**config.mk**
```make
export PLATFORM = asap7
export DESIGN_NAME = alu_acc_flat
export DESIGN_NICKNAME = d
export VERILOG_FILES = /design/src/rtl/alu_pkg.sv /design/src/rtl/alu_acc_if.sv /design/src/rtl/alu_core.sv /design/src/rtl/alu_acc.sv /design/src/flat_wrapper.sv
export SDC_FILE = /design/constraint.sdc
export NUM_CORES = 1
export LEC_CHECK = 0
export ABC_CLOCK_PERIOD_IN_PS = 320
export BUFFER_PORTS_ARGS = -buffer_cell BUFx2_ASAP7_75t_R
export CORE_MARGIN = 1
export CORE_UTILIZATION = 40
export CORNER = BC
export DETAILED_ROUTE_END_ITERATION = 8
export GPL_ROUTABILITY_DRIVEN = 0
export PLACE_DENSITY_LB_ADDON = 0.08
export SLEW_MARGIN = 25
export SYNTH_ARGS = -nofsm -noshare
export SYNTH_HDL_FRONTEND = slang
export SYNTH_SLANG_ARGS = --single-unit
export TNS_END_PERCENT = 30
```
**constraint.sdc**
```tcl
# times in ps, capacitances in fF
create_clock -name clk -period 320 [get_ports clk]
set_input_delay 16 -clock clk [delete_from_list [all_inputs] [get_ports clk]]
set_output_delay 16 -clock clk [all_outputs]
set_load 1 [all_outputs]
```
**src/rtl/alu_pkg.sv**
```systemverilog
// Shared encodings for the accumulator ALU stage: operation select and
// controller state. Imported by the core and the top-level controller.
package alu_pkg;

    typedef enum logic [1:0] {
        OP_ADD = 2'b00,
        OP_SUB = 2'b01,
        OP_AND = 2'b10,
        OP_OR  = 2'b11
    } op_e;

    typedef enum logic [1:0] {
        S_IDLE = 2'b00,
        S_EXEC = 2'b01,
        S_DONE = 2'b10
    } state_e;

endpackage

```
**src/rtl/alu_acc_if.sv**
```systemverilog
// Request/result bundle of the accumulator ALU stage.
// Optional macro ALU_ACC_OVF_FLAG_EN adds the signed-overflow flag ovf.
interface alu_acc_if #(
    parameter int W = 4
);
    logic         start;
    logic         clr;
    logic [1:0]   op;
    logic [W-1:0] b;
    logic [W-1:0] acc;
    logic         busy;
    logic         done;
    logic         zero;
    logic         carry;
`ifdef ALU_ACC_OVF_FLAG_EN
    logic         ovf;
`endif

    modport master (
        output start, clr, op, b,
`ifdef ALU_ACC_OVF_FLAG_EN
        input  ovf,
`endif
        input  acc, busy, done, zero, carry
    );

    modport slave (
        input  start, clr, op, b,
`ifdef ALU_ACC_OVF_FLAG_EN
        output ovf,
`endif
        output acc, busy, done, zero, carry
    );
endinterface

```
**src/rtl/alu_core.sv**
```systemverilog
// Combinational ALU: four operators on acc (a) and b with a 4:1 result select.
// Optional macro ALU_ACC_OVF_FLAG_EN adds the signed-overflow output ovf.
module alu_core
    import alu_pkg::*;
#(
    parameter int W = 4
) (
    input  logic [W-1:0] a,
    input  logic [W-1:0] b,
    input  op_e          op,
    output logic [W-1:0] res,
`ifdef ALU_ACC_OVF_FLAG_EN
    output logic         ovf,
`endif
    output logic         carry
);

    logic [W:0] sum_add;
    logic [W:0] sum_sub;

    // Subtraction is a + ~b + 1 so the top bit reads as "no borrow".
    assign sum_add = {1'b0, a} + {1'b0, b};
    assign sum_sub = {1'b0, a} + {1'b0, ~b} + {{W{1'b0}}, 1'b1};

    // Result select and flag generation per operation.
    always_comb begin
        res   = sum_add[W-1:0];
        carry = 1'b0;
`ifdef ALU_ACC_OVF_FLAG_EN
        ovf   = 1'b0;
`endif
        case (op)
            OP_ADD: begin
                res   = sum_add[W-1:0];
                carry = sum_add[W];
`ifdef ALU_ACC_OVF_FLAG_EN
                ovf   = (a[W-1] == b[W-1]) && (sum_add[W-1] != a[W-1]);
`endif
            end
            OP_SUB: begin
                res   = sum_sub[W-1:0];
                carry = sum_sub[W];
`ifdef ALU_ACC_OVF_FLAG_EN
                ovf   = (a[W-1] != b[W-1]) && (sum_sub[W-1] != a[W-1]);
`endif
            end
            OP_AND: res = a & b;
            OP_OR:  res = a | b;
            default: res = sum_add[W-1:0];
        endcase
    end

endmodule

```
**src/rtl/alu_acc.sv**
```systemverilog
// Accumulator ALU stage: start/busy/done controller around alu_core.
// Optional macro ALU_ACC_OVF_FLAG_EN adds a registered signed-overflow flag.
//
//   state  | meaning
//   S_IDLE | waiting; clr clears acc, start captures op/b
//   S_EXEC | core evaluates captured op; acc/flags load on exit
//   S_DONE | done pulse, new result visible
module alu_acc
    import alu_pkg::*;
#(
    parameter int W = 4
) (
    input  logic      clk,
    input  logic      reset,
    alu_acc_if.slave  bus
);

    state_e       state_q;
    op_e          op_q;
    logic [W-1:0] b_q;
    logic [W-1:0] acc_q;
    logic         zero_q;
    logic         carry_q;
    logic         busy_q;
    logic         done_q;
    logic [W-1:0] res_d;
    logic         carry_d;
`ifdef ALU_ACC_OVF_FLAG_EN
    logic         ovf_q;
    logic         ovf_d;
`endif

    alu_core #(.W(W)) u_core (
        .a     (acc_q),
        .b     (b_q),
        .op    (op_q),
        .res   (res_d),
`ifdef ALU_ACC_OVF_FLAG_EN
        .ovf   (ovf_d),
`endif
        .carry (carry_d)
    );

    // Controller, operand capture and result/flag registers.
    always_ff @(posedge clk) begin
        if (reset) begin
            state_q <= S_IDLE;
            op_q    <= OP_ADD;
            b_q     <= '0;
            acc_q   <= '0;
            zero_q  <= 1'b0;
            carry_q <= 1'b0;
            busy_q  <= 1'b0;
            done_q  <= 1'b0;
`ifdef ALU_ACC_OVF_FLAG_EN
            ovf_q   <= 1'b0;
`endif
        end else begin
            case (state_q)
                S_IDLE: begin
                    done_q <= 1'b0;
                    busy_q <= 1'b0;
                    if (bus.clr) begin
                        acc_q   <= '0;
                        zero_q  <= 1'b1;
                        carry_q <= 1'b0;
`ifdef ALU_ACC_OVF_FLAG_EN
                        ovf_q   <= 1'b0;
`endif
                    end else if (bus.start) begin
                        op_q    <= op_e'(bus.op);
                        b_q     <= bus.b;
                        busy_q  <= 1'b1;
                        state_q <= S_EXEC;
                    end
                end
                S_EXEC: begin
                    acc_q   <= res_d;
                    zero_q  <= (res_d == '0);
                    carry_q <= carry_d;
`ifdef ALU_ACC_OVF_FLAG_EN
                    ovf_q   <= ovf_d;
`endif
                    done_q  <= 1'b1;
                    state_q <= S_DONE;
                end
                S_DONE: begin
                    busy_q  <= 1'b0;
                    done_q  <= 1'b0;
                    state_q <= S_IDLE;
                end
                default: begin
                    busy_q  <= 1'b0;
                    done_q  <= 1'b0;
                    state_q <= S_IDLE;
                end
            endcase
        end
    end

    assign bus.acc   = acc_q;
    assign bus.zero  = zero_q;
    assign bus.carry = carry_q;
    assign bus.busy  = busy_q;
    assign bus.done  = done_q;
`ifdef ALU_ACC_OVF_FLAG_EN
    assign bus.ovf   = ovf_q;
`endif

endmodule

```
**src/flat_wrapper.sv**
```systemverilog
// flat-port wrapper written by rule: the top's interface ports become plain ports
module alu_acc_flat import alu_pkg::*;
#(
    parameter int W = 4
)
  (clk, reset, bus_start, bus_clr, bus_op, bus_b, bus_acc, bus_busy, bus_done, bus_zero, bus_carry);
  alu_acc_if #(.W(W)) bus_i ();
  input  logic clk;
  input  logic reset;
  input wire logic [$bits(bus_i.start)-1:0] bus_start;
  input wire logic [$bits(bus_i.clr)-1:0] bus_clr;
  input wire logic [$bits(bus_i.op)-1:0] bus_op;
  input wire logic [$bits(bus_i.b)-1:0] bus_b;
  output wire logic [$bits(bus_i.acc)-1:0] bus_acc;
  output wire logic [$bits(bus_i.busy)-1:0] bus_busy;
  output wire logic [$bits(bus_i.done)-1:0] bus_done;
  output wire logic [$bits(bus_i.zero)-1:0] bus_zero;
  output wire logic [$bits(bus_i.carry)-1:0] bus_carry;
  assign bus_i.start = bus_start;
  assign bus_i.clr = bus_clr;
  assign bus_i.op = bus_op;
  assign bus_i.b = bus_b;
  assign bus_acc = bus_i.acc;
  assign bus_busy = bus_i.busy;
  assign bus_done = bus_i.done;
  assign bus_zero = bus_i.zero;
  assign bus_carry = bus_i.carry;
  alu_acc #(.W(W)) u_core (.clk(clk), .reset(reset), .bus(bus_i));
endmodule
```
**asap7_excerpts/config.mk**
```make
# From asap7/config.mk (excerpt)
# The design's config.mk overrides what is set with ?=.
export DONT_USE_CELLS          = *x1p*_ASAP7* *xp*_ASAP7*
export DONT_USE_CELLS          += SDF* ICG*
export IO_PLACER_H             ?= M4
export IO_PLACER_V             ?= M5
export MIN_ROUTING_LAYER       ?= M2
export MIN_CLK_ROUTING_LAYER   ?= M4
export MAX_ROUTING_LAYER       ?= M7
```
**asap7_excerpts/tech.lef**
```lef
# From asap7/lef/asap7_tech_1x_201209.lef (excerpt)
LAYER M2
  TYPE ROUTING ;
  DIRECTION HORIZONTAL ;
  WIDTH 0.018 ;
  PITCH 0.045 0.036 ;
END M2
LAYER M3
  TYPE ROUTING ;
  DIRECTION VERTICAL ;
  PITCH 0.036 ;
  WIDTH 0.018 ;
END M3
LAYER M4
  TYPE ROUTING ;
  DIRECTION HORIZONTAL ;
  PITCH 0.048 ;
  WIDTH 0.024 ;
END M4
LAYER M5
  TYPE ROUTING ;
  DIRECTION VERTICAL ;
  PITCH 0.048 ;
  WIDTH 0.024 ;
END M5
LAYER M6
  TYPE ROUTING ;
  DIRECTION HORIZONTAL ;
  PITCH 0.064 ;
  WIDTH 0.032 ;
END M6
LAYER M7
  TYPE ROUTING ;
  DIRECTION VERTICAL ;
  PITCH 0.064 ;
  WIDTH 0.032 ;
  TYPE ROUTING ;
  DIRECTION VERTICAL ;
END M7
# From asap7/lef/asap7sc7p5t_28_R_1x_220121a.lef (excerpt)
SITE asap7sc7p5t
  CLASS CORE ;
  SIZE 0.054 BY 0.270 ;
END asap7sc7p5t
```
**asap7_excerpts/setRC.tcl**
```tcl
# From asap7/setRC.tcl (excerpt)
# kohm/um and fF/um, for estimates until the routed wires are extracted.
set_layer_rc -layer M2 -resistance 4.62311E-02 -capacitance 1.84542E-01
set_layer_rc -layer M3 -resistance 3.63251E-02 -capacitance 1.53955E-01
set_layer_rc -layer M4 -resistance 2.03083E-02 -capacitance 1.89434E-01
set_layer_rc -layer M5 -resistance 1.93005E-02 -capacitance 1.71593E-01
set_layer_rc -layer M6 -resistance 1.18619E-02 -capacitance 1.76146E-01
set_layer_rc -layer M7 -resistance 1.25311E-02 -capacitance 1.47030E-01
set_wire_rc -signal -resistance 3.23151E-02 -capacitance 1.73323E-01
set_wire_rc -clock -resistance 5.13971E-02 -capacitance 1.44549E-01
```
**asap7_excerpts/cells.lib**
```liberty
/* An excerpt, not the whole library; the values are those that the flow read. It holds, for a
   selection of cell families, the type with the most total area after synthesis of run 1. Some
   cells of the worst setup path after layout of run 1 are included. Delay tables are given for some
   arcs of that path. Of an arc's conditions, only those that set its delay on the path are kept.
   Further tables are examples, with their first few index points only. All files have the units and
   conditions of the first. Everything else is left out. */
/* asap7/lib/NLDM/asap7sc7p5t_AO_RVT_FF_nldm_211120.lib.gz */
library (asap7sc7p5t_AO_RVT_FF_nldm_211120) {
  delay_model : table_lookup;
  capacitive_load_unit (1,ff);
  leakage_power_unit : "1pW";
  time_unit : "1ps";
  voltage_unit : "1V";
  nom_temperature : 0;
  nom_voltage : 0.77;
  operating_conditions (PVT_0P77V_0C) {
    process : 1;
    temperature : 0;
    voltage : 0.77;
  }
  lu_table_template (delay_template_7x7_x1) {
    variable_1 : input_net_transition;
    variable_2 : total_output_net_capacitance;
  }
  cell (AO21x1_ASAP7_75t_R) {
    area : 0.08748;
    leakage_power () {
      value : 82.0151;
    }
    pin (Y) {
      direction : output;
      function : "(A1 * A2) + (B)";
    }
    pin (A1) {
      direction : input;
      capacitance : 0.620008;
    }
    pin (A2) {
      direction : input;
      capacitance : 0.634173;
    }
    pin (B) {
      direction : input;
      capacitance : 0.634463;
    }
  }
  cell (AOI22x1_ASAP7_75t_R) {
    area : 0.1458;
    pin (Y) {
      direction : output;
      function : "(!A1 * !B1) + (!A1 * !B2) + (!A2 * !B1) + (!A2 * !B2)";
      timing () {
        related_pin : "B1";
        timing_sense : negative_unate;
        timing_type : combinational;
        when : "(!A1 * A2 * B2)";
        cell_rise (delay_template_7x7_x1) {
          index_1 ("5, 10, 20, 40, 80, 160, 320");
          index_2 ("0.72, 1.44, 2.88, 5.76, 11.52, 23.04, 46.08");
          values ( \
            "9.34232, 11.2018, 14.8912, 22.2133, 36.8009, 65.9576, 124.232", \
            "10.5773, 12.4419, 16.1565, 23.4843, 38.0849, 67.2345, 125.506", \
            "12.6833, 14.7445, 18.5666, 25.919, 40.5605, 69.7444, 128.025", \
            "15.7451, 18.2002, 22.6703, 30.6027, 45.394, 74.5729, 132.813", \
            "20.14, 23.2298, 28.5392, 38.1786, 54.736, 84.2005, 142.739", \
            "26.7339, 30.5944, 37.344, 49.2825, 68.9387, 102.392, 162.352", \
            "37.0937, 41.9994, 50.633, 65.3284, 90.0051, 130.043, 198.994" \
          );
        }
      }
    }
    pin (A1) {
      direction : input;
      capacitance : 1.19891;
    }
    pin (A2) {
      direction : input;
      capacitance : 1.33496;
    }
    pin (B1) {
      direction : input;
      capacitance : 1.10319;
    }
    pin (B2) {
      direction : input;
      capacitance : 1.24856;
    }
  }
}
/* asap7/lib/NLDM/asap7sc7p5t_INVBUF_RVT_FF_nldm_220122.lib.gz */
library (asap7sc7p5t_INVBUF_RVT_FF_nldm_211120) {
  lu_table_template (delay_template_7x7_x1) {
    variable_1 : input_net_transition;
    variable_2 : total_output_net_capacitance;
  }
  cell (INVx1_ASAP7_75t_R) {
    area : 0.04374;
    leakage_power () {
      value : 32.6162;
    }
    pin (Y) {
      direction : output;
      function : "!A";
      timing () {
        related_pin : "A";
        timing_sense : negative_unate;
        timing_type : combinational;
        cell_fall (delay_template_7x7_x1) {
          index_1 ("5, 10, 20, 40, 80, 160, 320");
          index_2 ("0.72, 1.44, 2.88, 5.76, 11.52, 23.04, 46.08");
          values ( \
            "4.69356, 6.37879, 9.72935, 16.3992, 29.7051, 56.2699, 109.458", \
            "5.91043, 7.93671, 11.3697, 17.9746, 31.2557, 57.8164, 110.967", \
            "7.4414, 10.1602, 14.3589, 21.2492, 34.4354, 61.0358, 114.182", \
            "9.35102, 13.0167, 18.6943, 27.2499, 40.9069, 67.4718, 120.526", \
            "11.6061, 16.525, 24.021, 35.6269, 53.035, 80.1167, 133.667", \
            "14.0438, 20.6049, 30.6629, 45.8437, 69.4384, 104.651, 159.314", \
            "15.9662, 24.7547, 38.2493, 58.9832, 90.5531, 137.12, 207.424" \
          );
        }
      }
    }
    pin (A) {
      direction : input;
      capacitance : 0.683716;
    }
  }
}
/* asap7/lib/NLDM/asap7sc7p5t_OA_RVT_FF_nldm_211120.lib.gz */
library (asap7sc7p5t_OA_RVT_FF_nldm_211120) {
  cell (OA211x2_ASAP7_75t_R) {
    area : 0.11664;
    leakage_power () {
      value : 109.87;
    }
    pin (Y) {
      direction : output;
      function : "(A1 * B * C) + (A2 * B * C)";
    }
    pin (A1) {
      direction : input;
      capacitance : 0.541166;
    }
    pin (A2) {
      direction : input;
      capacitance : 0.570419;
    }
    pin (B) {
      direction : input;
      capacitance : 0.437017;
    }
    pin (C) {
      direction : input;
      capacitance : 0.447261;
    }
  }
}
/* asap7/lib/NLDM/asap7sc7p5t_SIMPLE_RVT_FF_nldm_211120.lib.gz */
library (asap7sc7p5t_SIMPLE_RVT_FF_nldm_250407) {
  cell (NAND2x1_ASAP7_75t_R) {
    area : 0.08748;
    cell_leakage_power : 73.0228;
    leakage_power () {
      value : 73.0228;
    }
    pin (Y) {
      direction : output;
      function : "(!A) + (!B)";
    }
    pin (A) {
      direction : input;
      capacitance : 1.07898;
    }
    pin (B) {
      direction : input;
      capacitance : 1.08055;
    }
  }
}
/* asap7/lib/NLDM/asap7sc7p5t_SEQ_RVT_FF_nldm_220123.lib */
library (asap7sc7p5t_SEQ_RVT_FF_nldm_220123) {
  lu_table_template (delay_template_7x7) {
    variable_1 : input_net_transition;
    variable_2 : total_output_net_capacitance;
  }
  power_lut_template (passive_power_template_7x1) {
    variable_1 : input_transition_time;
  }
  cell (DFFHQNx1_ASAP7_75t_R) {
    area : 0.2916;
    leakage_power () {
      value : 150.698;
    }
    pin (QN) {
      direction : output;
      function : "IQN";
      timing () {
        related_pin : "CLK";
        timing_sense : non_unate;
        timing_type : rising_edge;
        cell_rise (delay_template_7x7) {
          index_1 ("5, 10, 20, 40, 80, 160, 320");
          index_2 ("0.72, 1.44, 2.88, 5.76, 11.52, 23.04, 46.08");
          values ( \
            "33.7549, 37.0862, 42.5329, 51.6495, 67.6078, 98.0141, 158.312", \
            "35.3278, 38.6193, 44.0722, 53.2093, 69.1807, 99.5755, 159.863", \
            "37.8917, 41.225, 46.6707, 55.7888, 71.7458, 102.15, 162.447", \
            "41.5975, 44.9369, 50.3807, 59.4977, 75.4545, 105.863, 166.15", \
            "46.4214, 49.7606, 55.2055, 64.3239, 80.2705, 110.691, 170.977", \
            "52.6827, 56.0193, 61.4665, 70.5944, 86.5556, 116.977, 177.287", \
            "60.1412, 63.481, 68.9239, 78.0464, 94.0076, 124.42, 184.711" \
          );
        }
      }
    }
    pin (CLK) {
      direction : input;
      capacitance : 0.52201;
      internal_power () {
        when : "(!D * !QN)";
        fall_power (passive_power_template_7x1) {
          index_1 ("5, 10, 20");
          values ( \
            "0.729938, 0.724046, 0.718802" \
          );
        }
      }
    }
    pin (D) {
      direction : input;
      capacitance : 0.62135;
    }
    ff (IQN,IQNN) {
      clocked_on : "CLK";
      next_state : "!D";
    }
  }
}
```
# Cells and area after synthesis of run 1, for the excerpt's cell types
synth_cell_usage:
  columns: ["cell", "n", "area_um2"]
  rows:
  - ["DFFHQNx1", 16, 4.666]
  - ["OA211x2", 10, 1.166]
  - ["AO21x1", 10, 0.875]
  - ["INVx1", 18, 0.787]
  - ["NAND2x1", 9, 0.787]
  - ["AOI22x1", 1, 0.146]
  - ["types not in the excerpt (27)", 51, 5.978]
  - ["total", 115, 14.405]

# Slew, load and delay along the final worst setup path of run 1
# Extracted parasitics: loads include the wires, and delays are computed at the effective capacitance, not at the whole load.
layout_path_start:
  kind: "register to register"
  launch_clock_arrival_ps: 32.1
layout_path_arcs:
  columns: ["cell", "arc", "edges", "wire_delay_in_ps", "input_slew_ps", "fanout", "load_fF", "arc_delay_ps", "out_arrival_ps"]
  rows:
  - ["DFFHQNx1", "CLK -> QN", "rise -> rise", 0.0, 20.3, 7, 6.82, 58.6, 90.7]
  - ["INVx1", "A -> Y", "rise -> fall", 0.5, 49.3, 1, 2.31, 17.4, 108.6]
  - ["FAx1", "B -> CON", "fall -> rise", 0.1, 22.7, 1, 0.73, 20.0, 128.8]
  - ["INVx1", "A -> Y", "rise -> fall", 0.0, 28.8, 1, 1.68, 12.2, 141.0]
  - ["FAx1", "CI -> CON", "fall -> rise", 0.1, 15.2, 4, 4.07, 34.2, 175.2]
  - ["XOR2x2", "B -> Y", "rise -> fall", 0.2, 61.8, 1, 0.63, 27.9, 203.4]
  - ["AO221x1", "B1 -> Y", "fall -> fall", 0.0, 8.2, 1, 1.17, 21.3, 224.7]
  - ["AOI22x1", "B1 -> Y", "fall -> rise", 0.1, 11.1, 2, 2.39, 15.1, 239.9]
  - ["AO31x2", "A2 -> Y", "rise -> rise", 0.2, 28.9, 1, 0.72, 18.6, 258.6]
  - ["AO22x2", "B2 -> Y", "rise -> rise", 0.1, 8.2, 1, 0.69, 15.4, 274.1]
layout_path_end:
  t_arrival_ps: 274.1
  required_time_ps: 345.5
  path_slack_ps: 71.4

==> run_results.csv, run 1 <==
group,metric,value,unit
run_status,outcome,"completed",
routing,first_pass_iters,2,
worst_setup_path,cp_max_fo,7,
clocking,cts_root_buffer,"BUFx2",
routing,via_per_inst,5.76,
clocking,h-tree-depth,1,
layout,nFillCells,200,
clocking,clock_latency,32,ps
timing,drv_slew,0,
yosys,ys_ff_latch,16,
floorplanning,die_w,8.00,µm
worst_setup_path,start_kind,"register",
worst_hold_path,hp-class,"in -> reg",
worst_hold_path,holdPathStages,2,
timing,max_freq,4020,MHz
floorplanning,die_h,8.00,µm
yosys,ys_seq_area_share,32.4,%
power,power_density,10200,nW/µm²
timing,hold_viol_final,0,
timing,rsz0062_at_grt,"false",
yosys,yosys-top-cells-count,"INVx1, DFFHQNx1, AO21x1, OA211x2, NAND2x1",
clocking,clkSlewWorstSetupHoldPaths,20,ps
global_routing,grt-ovfl-total,0,
layout,drive_gt1_share,37.9,%
floorplanning,die_area,64.0,µm²
layout,finalNetCount,146,
routing,num_vias,1003,
placed_design,hpwlAfterDp,203,µm
yosys,synth_nets,128,
worst_setup_path,arrival,274,ps
timing,setup-tns-final,0,ps
worst_setup_path,end_kind,"register",
worst_setup_path,crit_chain,"INVx1 > FAx1 > INVx1 > FAx1 > XOR2x2 > AO221x1 > AOI22x1 > AO31x2 > AO22x2",
layout,regArea,4.67,µm²
clocking,cts.sinks,16,
worst_setup_path,path_class,"reg -> reg",
worst_setup_path,r2r_slack,71,ps
placed_design,io_buffer_count,17,
timing,fin_crit_sh,77.7,%
yosys,synthArstFlopShare,0,%
layout,multi_input_area,8.22,µm²
clocking,cts_made_buffers,3,
yosys,syn_avg_cell_area,0.125,µm²
timing,fin_skew,2.04,ps
routing,drtIter0Drc,17,
global_routing,grt_use_total,5.16,%
power,p_total,0.171,mW
timing,setup_viol,0,
power,leakagePower,10.1,nW
floorplanning,row_count,21,
worst_setup_path,max_stage_delay,59,ps
worst_hold_path,hold_end,"u_core.op_q[1]",
global_routing,grt_pass1_wl,427,µm
routing,drc_errors,0,
clocking,clockBufferDepth,2,
global_routing,grt_pass1_vias,1000,
yosys,yosysMostFrequentCell,"INVx1",
floorplanning,ioPinCount,18,
power,peakVddDrop,2490,µV
yosys,synth_top_area_share,32.4,%
layout,area_growth,16.7,%
yosys,synthCells,115,
routing,finalWirelength,252,µm
worst_setup_path,worst-path-buf-inv,2,
timing,period_needed,249,ps
global_routing,grt_max_degree,14,
layout,antenna_cells,0,
clocking,cts_tree,"built",
worst_hold_path,worstHoldStart,"bus_op[1]",
floorplanning,core,33.7,µm²
worst_setup_path,crit_family,"compound AO/OA/AOI/OAI gates",
worst_setup_path,rr_worst_depth,9,
floorplanning,start_util,42.8,%
job,drv_cap,0,
worst_setup_path,required,345,ps
routing,wire_per_inst,1.45,µm
yosys,synth.distinct_cells,33,
worst_setup_path,r2r_start,"u_core.b_q[1]",
yosys,synth_area_leader_cell,"DFFHQNx1",
yosys,synthTopCellsByArea,"DFFHQNx1, OA211x2, AO21x1",
worst_setup_path,crit_path_top_delay_cell,"DFFHQNx1",
yosys,synthesis.area,14.4,µm²
timing,worstMarginPinSlew,82.5,ps
routing,antenna_left,0,
yosys,synthFlopType,"DFFHQNx1",
worst_setup_path,reg2reg_to,"u_core.bus.zero",
timing,max_slew_margin,74.2,%
yosys,ys_warn_count,1,
clocking,cts_resized,0,
[cell usage in the layout, fill, tap and decap left out, drive strengths merged, types with 3 or more instances in the layout]
cell type	count
AND2	4
INV	22
FA	3
BUF	22
DFFHQN	16
OAI22	3
NOR2	3
AND4	3
AO21	10
OR3	6
NAND2	9
OA211	10
[cell families (layout without fill, tap and decap cells)]
family	after synthesis	in the layout	synth area share, %
AO/OA/AOI/OAI	34	34	27.8
XOR/XNOR	3	3	3.54
adder cells (fa/ha/maj)	5	5	6.07
buffers and inverters	27	44	10.5
flip-flops	16	16	32.4
AND/OR/NAND/NOR	30	30	19.6
[state kept, by name, indices dropped and copies added (netlist names)]
register          flops
u_core.state_q        2
u_core.bus.acc        4
u_core.bus.done       1
u_core.bus.busy       1
u_core.op_q           2
u_core.b_q            4
u_core.bus.zero       1
u_core.bus.carry      1
[area by class of cell]
type	instances	share of cell area, %
Timing Repair Buffer	18	7.81
Multi-Input combinational cell	72	48.9
Inverter	22	6.24
Tap cell	42	7.29
Sequential cell	16	27.8
Clock buffer	4	1.99
[where the power goes]
part,internal [mW],switching (mW),total [mW]
clock,0.0202,0.0240,0.0442
combinational,0.0221,0.0180,0.0401
sequential,0.0796,0.00743,0.0870
total,0.122,0.0495,0.171
[how the worst max path moves through the flow]
stage / startpoint / to / slack [ps] / cells after the start
6_report: u_core.b_q[1] / u_core.bus.zero / 71 / 9
5_1_grt: u_core.b_q[1] / u_core.bus.zero / 62 / 9
4_1_cts: u_core.b_q[1] / u_core.bus.zero / 71 / 9
3_5_place_dp: u_core.b_q[1] / u_core.bus.zero / 68 / 9
3_3_place_gp: u_core.b_q[1] / u_core.bus.zero / 70 / 9
2_1_floorplan: u_core.b_q[1] / u_core.bus.zero / 77 / 9
[worst register-to-register path, stage delays in order, from the launching register on]
cell      delay [ps]
DFFHQNx1          59
INVx1             18
FAx1              20
INVx1             12
FAx1              34
XOR2x2            28
AO221x1           21
AOI22x1           15
AO31x2            19
AO22x2            15
[routing by layer]
metal	up-vias	global-route usage [%]	routed length (µm)
M1	418	-	-
M2	533	10.9	99
M3	39	10.1	123
M4	13	2.51	18
M5	0	1.78	10
M6	0	0	0
M7	-	0	0
[what timing repair did]
| item | CTS | global route |
|---|---|---|
| hold buffers | 1 | 0 |
| setup buffers | 0 | 0 |
| hold endpoints to repair | 1 | 0 |
[through the flow]
stage	area, µm²	util (%)	instances	setup WS [ps]	hold slack, ps
6_report	16.8	49.9	174	71.4	1.40
5_1_grt	16.8	49.9	174	61.9	0.00597
4_1_cts	16.8	49.9	174	70.5	0.905
3_5_place_dp	16.4	48.7	169	68.2	30.9
3_3_place_gp	16.4	48.7	169	70.5	30.8
2_1_floorplan	14.4	-	115	76.7	13.9
Note: power is estimated with default switching activity, not from simulation.
==> inputs of run 2 (changes only) <==
- ABC_AREA: default -> 1
- ABC_CLOCK_PERIOD_IN_PS: 320 -> 250
- clock period: 320 -> 250 ps (I/O delays scaled with it)
==> run_results.csv, run 2 <==
group,metric,value,unit
worst_setup_path,worst-path-buf-inv,3,
global_routing,grt_pass1_vias,1099,
routing,drtIter0Drc,7,
power,leakagePower,12.0,nW
routing,num_vias,1116,
layout,drive_gt1_share,40.7,%
timing,max_freq,4560,MHz
yosys,synth-simple-area-share,20.0,%
floorplanning,row_count,22,
routing,dr_wl_m4,14,µm
clocking,clkSlewWorstSetupHoldPaths,22,ps
layout,area_growth,21.6,%
clocking,clockBufferDepth,2,
routing,first_pass_iters,2,
yosys,synthArstFlopShare,0,%
timing,period_needed,219,ps
floorplanning,core,36.9,µm²
global_routing,grt-ovfl-total,0,
worst_setup_path,end_kind,"register",
power,power_density,11900,nW/µm²
yosys,yosys-top-cells-count,"INVx1, DFFHQNx1, OA21x2, NAND2x1, NOR2x1",
worst_hold_path,worstHoldStart,"bus_op[0]",
floorplanning,die_w,8.27,µm
floorplanning,die_h,8.27,µm
yosys,synth_area_leader_cell,"DFFHQNx1",
yosys,ys_ff_latch,16,
worst_setup_path,crit_chain,"INVx3 > FAx1 > INVx1 > FAx1 > INVx1 > AND3x1 > AO21x1 > OAI21x1 > NAND2x1 > OAI21x1",
routing,via_per_inst,5.42,
yosys,synthCells,133,
clocking,cts.sinks,16,
yosys,synth.distinct_cells,29,
yosys,synthFlopType,"DFFHQNx1",
worst_hold_path,holdPathStages,3,
clocking,clock_latency,33,ps
timing,setup-tns-final,0,ps
yosys,synth_compound_area_share,29.4,%
layout,antenna_cells,0,
worst_setup_path,path_class,"reg -> reg",
timing,worstMarginPinSlew,57.2,ps
layout,finalNetCount,176,
timing,drv_slew,0,
worst_setup_path,crit_family,"adder cells",
worst_setup_path,crit_path_top_delay_cell,"DFFHQNx1",
yosys,synth_xor_area_share,4.36,%
worst_hold_path,hold_end,"u_core.op_q[0]",
routing,finalWirelength,283,µm
timing,fin_skew,2.50,ps
routing,antenna_left,0,
clocking,cts_tree,"built",
placed_design,hpwlAfterDp,236,µm
clocking,cts_resized,0,
yosys,yosysMostFrequentCell,"INVx1",
worst_hold_path,hp-class,"in -> reg",
clocking,holdBufCountCts,8,
run_status,outcome,"completed",
timing,setup_viol,0,
layout,layout_commonest_cell,"BUFx2",
worst_setup_path,arrival,244,ps
floorplanning,ioPinCount,18,
clocking,cts_root_buffer,"BUFx2",
yosys,syn_avg_cell_area,0.118,µm²
global_routing,grt_pass1_wl,482,µm
yosys,synthesis.area,15.7,µm²
timing,rsz0062_at_grt,"false",
power,peakVddDrop,2910,µV
layout,nFillCells,211,
worst_setup_path,max_stage_delay,50,ps
yosys,synth_comb_area_leader,"compound AO/OA/AOI/OAI gates",
worst_setup_path,reg2reg_to,"u_core.bus.zero",
timing,max_slew_margin,82.1,%
clocking,cts_made_buffers,3,
placed_design,io_buffer_count,17,
global_routing,grt_max_degree,13,
worst_setup_path,cp_max_fo,6,
layout,final_cell_mix,"BUFx2, INVx1, DFFHQNx1",
floorplanning,start_util,42.6,%
worst_setup_path,required,275,ps
timing,hold_viol_final,0,
floorplanning,die_area,68.3,µm²
worst_setup_path,r2r_start,"u_core.b_q[1]",
clocking,h-tree-depth,1,
yosys,ys_seq_area_share,29.7,%
global_routing,grt_use_total,5.60,%
worst_setup_path,start_kind,"register",
worst_setup_path,r2r_slack,31,ps
timing,hold_ws,3.72,ps
worst_setup_path,rr_worst_depth,10,
yosys,ys_warn_count,1,
clocking,cts_setup_buffers,0,
routing,wl_m3,142,µm
yosys,synth_nets,146,
yosys,synth_top_area_share,29.7,%
yosys,synthAdderAreaFrac,4.74,%
job,drv_cap,0,
routing,wire_per_inst,1.37,µm
routing,drc_errors,0,
routing,wl_m2,115,µm
yosys,synthTopCellsByArea,"DFFHQNx1, OA21x2, INVx1",
timing,fin_crit_sh,87.8,%
run 2: cell type report:
type / count / area [µm²] / area share, %
multi-input combinational: 83 / 9.19 / 48.1
sequential: 16 / 4.67 / 24.4
timing repair buffer: 28 / 2.08 / 10.9
inverter: 31 / 1.55 / 8.09
tap: 44 / 1.28 / 6.72
clock buffer: 4 / 0.335 / 1.76
run 2: stage by stage:
stage / power [mW] / setup slack, ps / instance area [µm²] / instances / utilization (%)
final: 0.227 / 30.6 / 19.1 / 206 / 51.8
after global placement: 0.170 / 30.0 / 18.2 / 194 / 49.3
after floorplan: 0.161 / 22.5 / 15.7 / 133 / -
after CTS: 0.228 / 31.2 / 19.1 / 206 / 51.8
after detailed placement: 0.170 / 25.7 / 18.2 / 194 / 49.3
after global routing: 0.234 / 22.5 / 19.1 / 206 / 51.8
run 2: routing by layer:
metal / GRT usage [%] / vias up / part of all wire, %
M7: 0 / - / 0
M3: 11.8 / 37 / 50
M4: 1.66 / 15 / 4.9
M1: - / 467 / -
M6: 0 / 0 / 0
M5: 1.87 / 0 / 3.5
M2: 11.7 / 597 / 41
run 2: how the worst max path moves through the flow:
stage / from / to / cells past startpoint / slack [ps]
floorplan: u_core.bus.acc[1] / u_core.bus.zero / 10 / 23
global placement: u_core.b_q[1] / u_core.bus.zero / 10 / 30
detailed placement: u_core.b_q[1] / u_core.bus.zero / 10 / 26
CTS: u_core.b_q[1] / u_core.bus.zero / 10 / 31
global route: u_core.b_q[1] / u_core.bus.zero / 10 / 23
finish: u_core.b_q[1] / u_core.bus.zero / 10 / 31
run 2: cell families (layout without fill, tap and decap cells):
logic type / after synthesis / count (layout)
flip-flops: 16 / 16
AO/OA/AOI/OAI: 42 / 42
buffers and inverters: 34 / 63
AND/OR/NAND/NOR: 33 / 33
XOR/XNOR: 4 / 4
adder cells (fa/ha/maj): 4 / 4
run 2: worst register-to-register path: stages (launching register included):
cell and delay (ps):
DFFHQNx1 50, INVx3 19, FAx1 19, INVx1 13, FAx1 41, INVx1 9
AND3x1 12, AO21x1 17, OAI21x1 14, NAND2x1 9, OAI21x1 9
run 2: where the power goes:
part	internal (mW)	total [mW]	switching [mW]	leakage, nW
combinational	0.0275	0.0616	0.0340	9.17
clock	0.0259	0.0582	0.0323	0.217
sequential	0.102	0.107	0.00565	2.61
total	0.155	0.227	0.0720	12.0
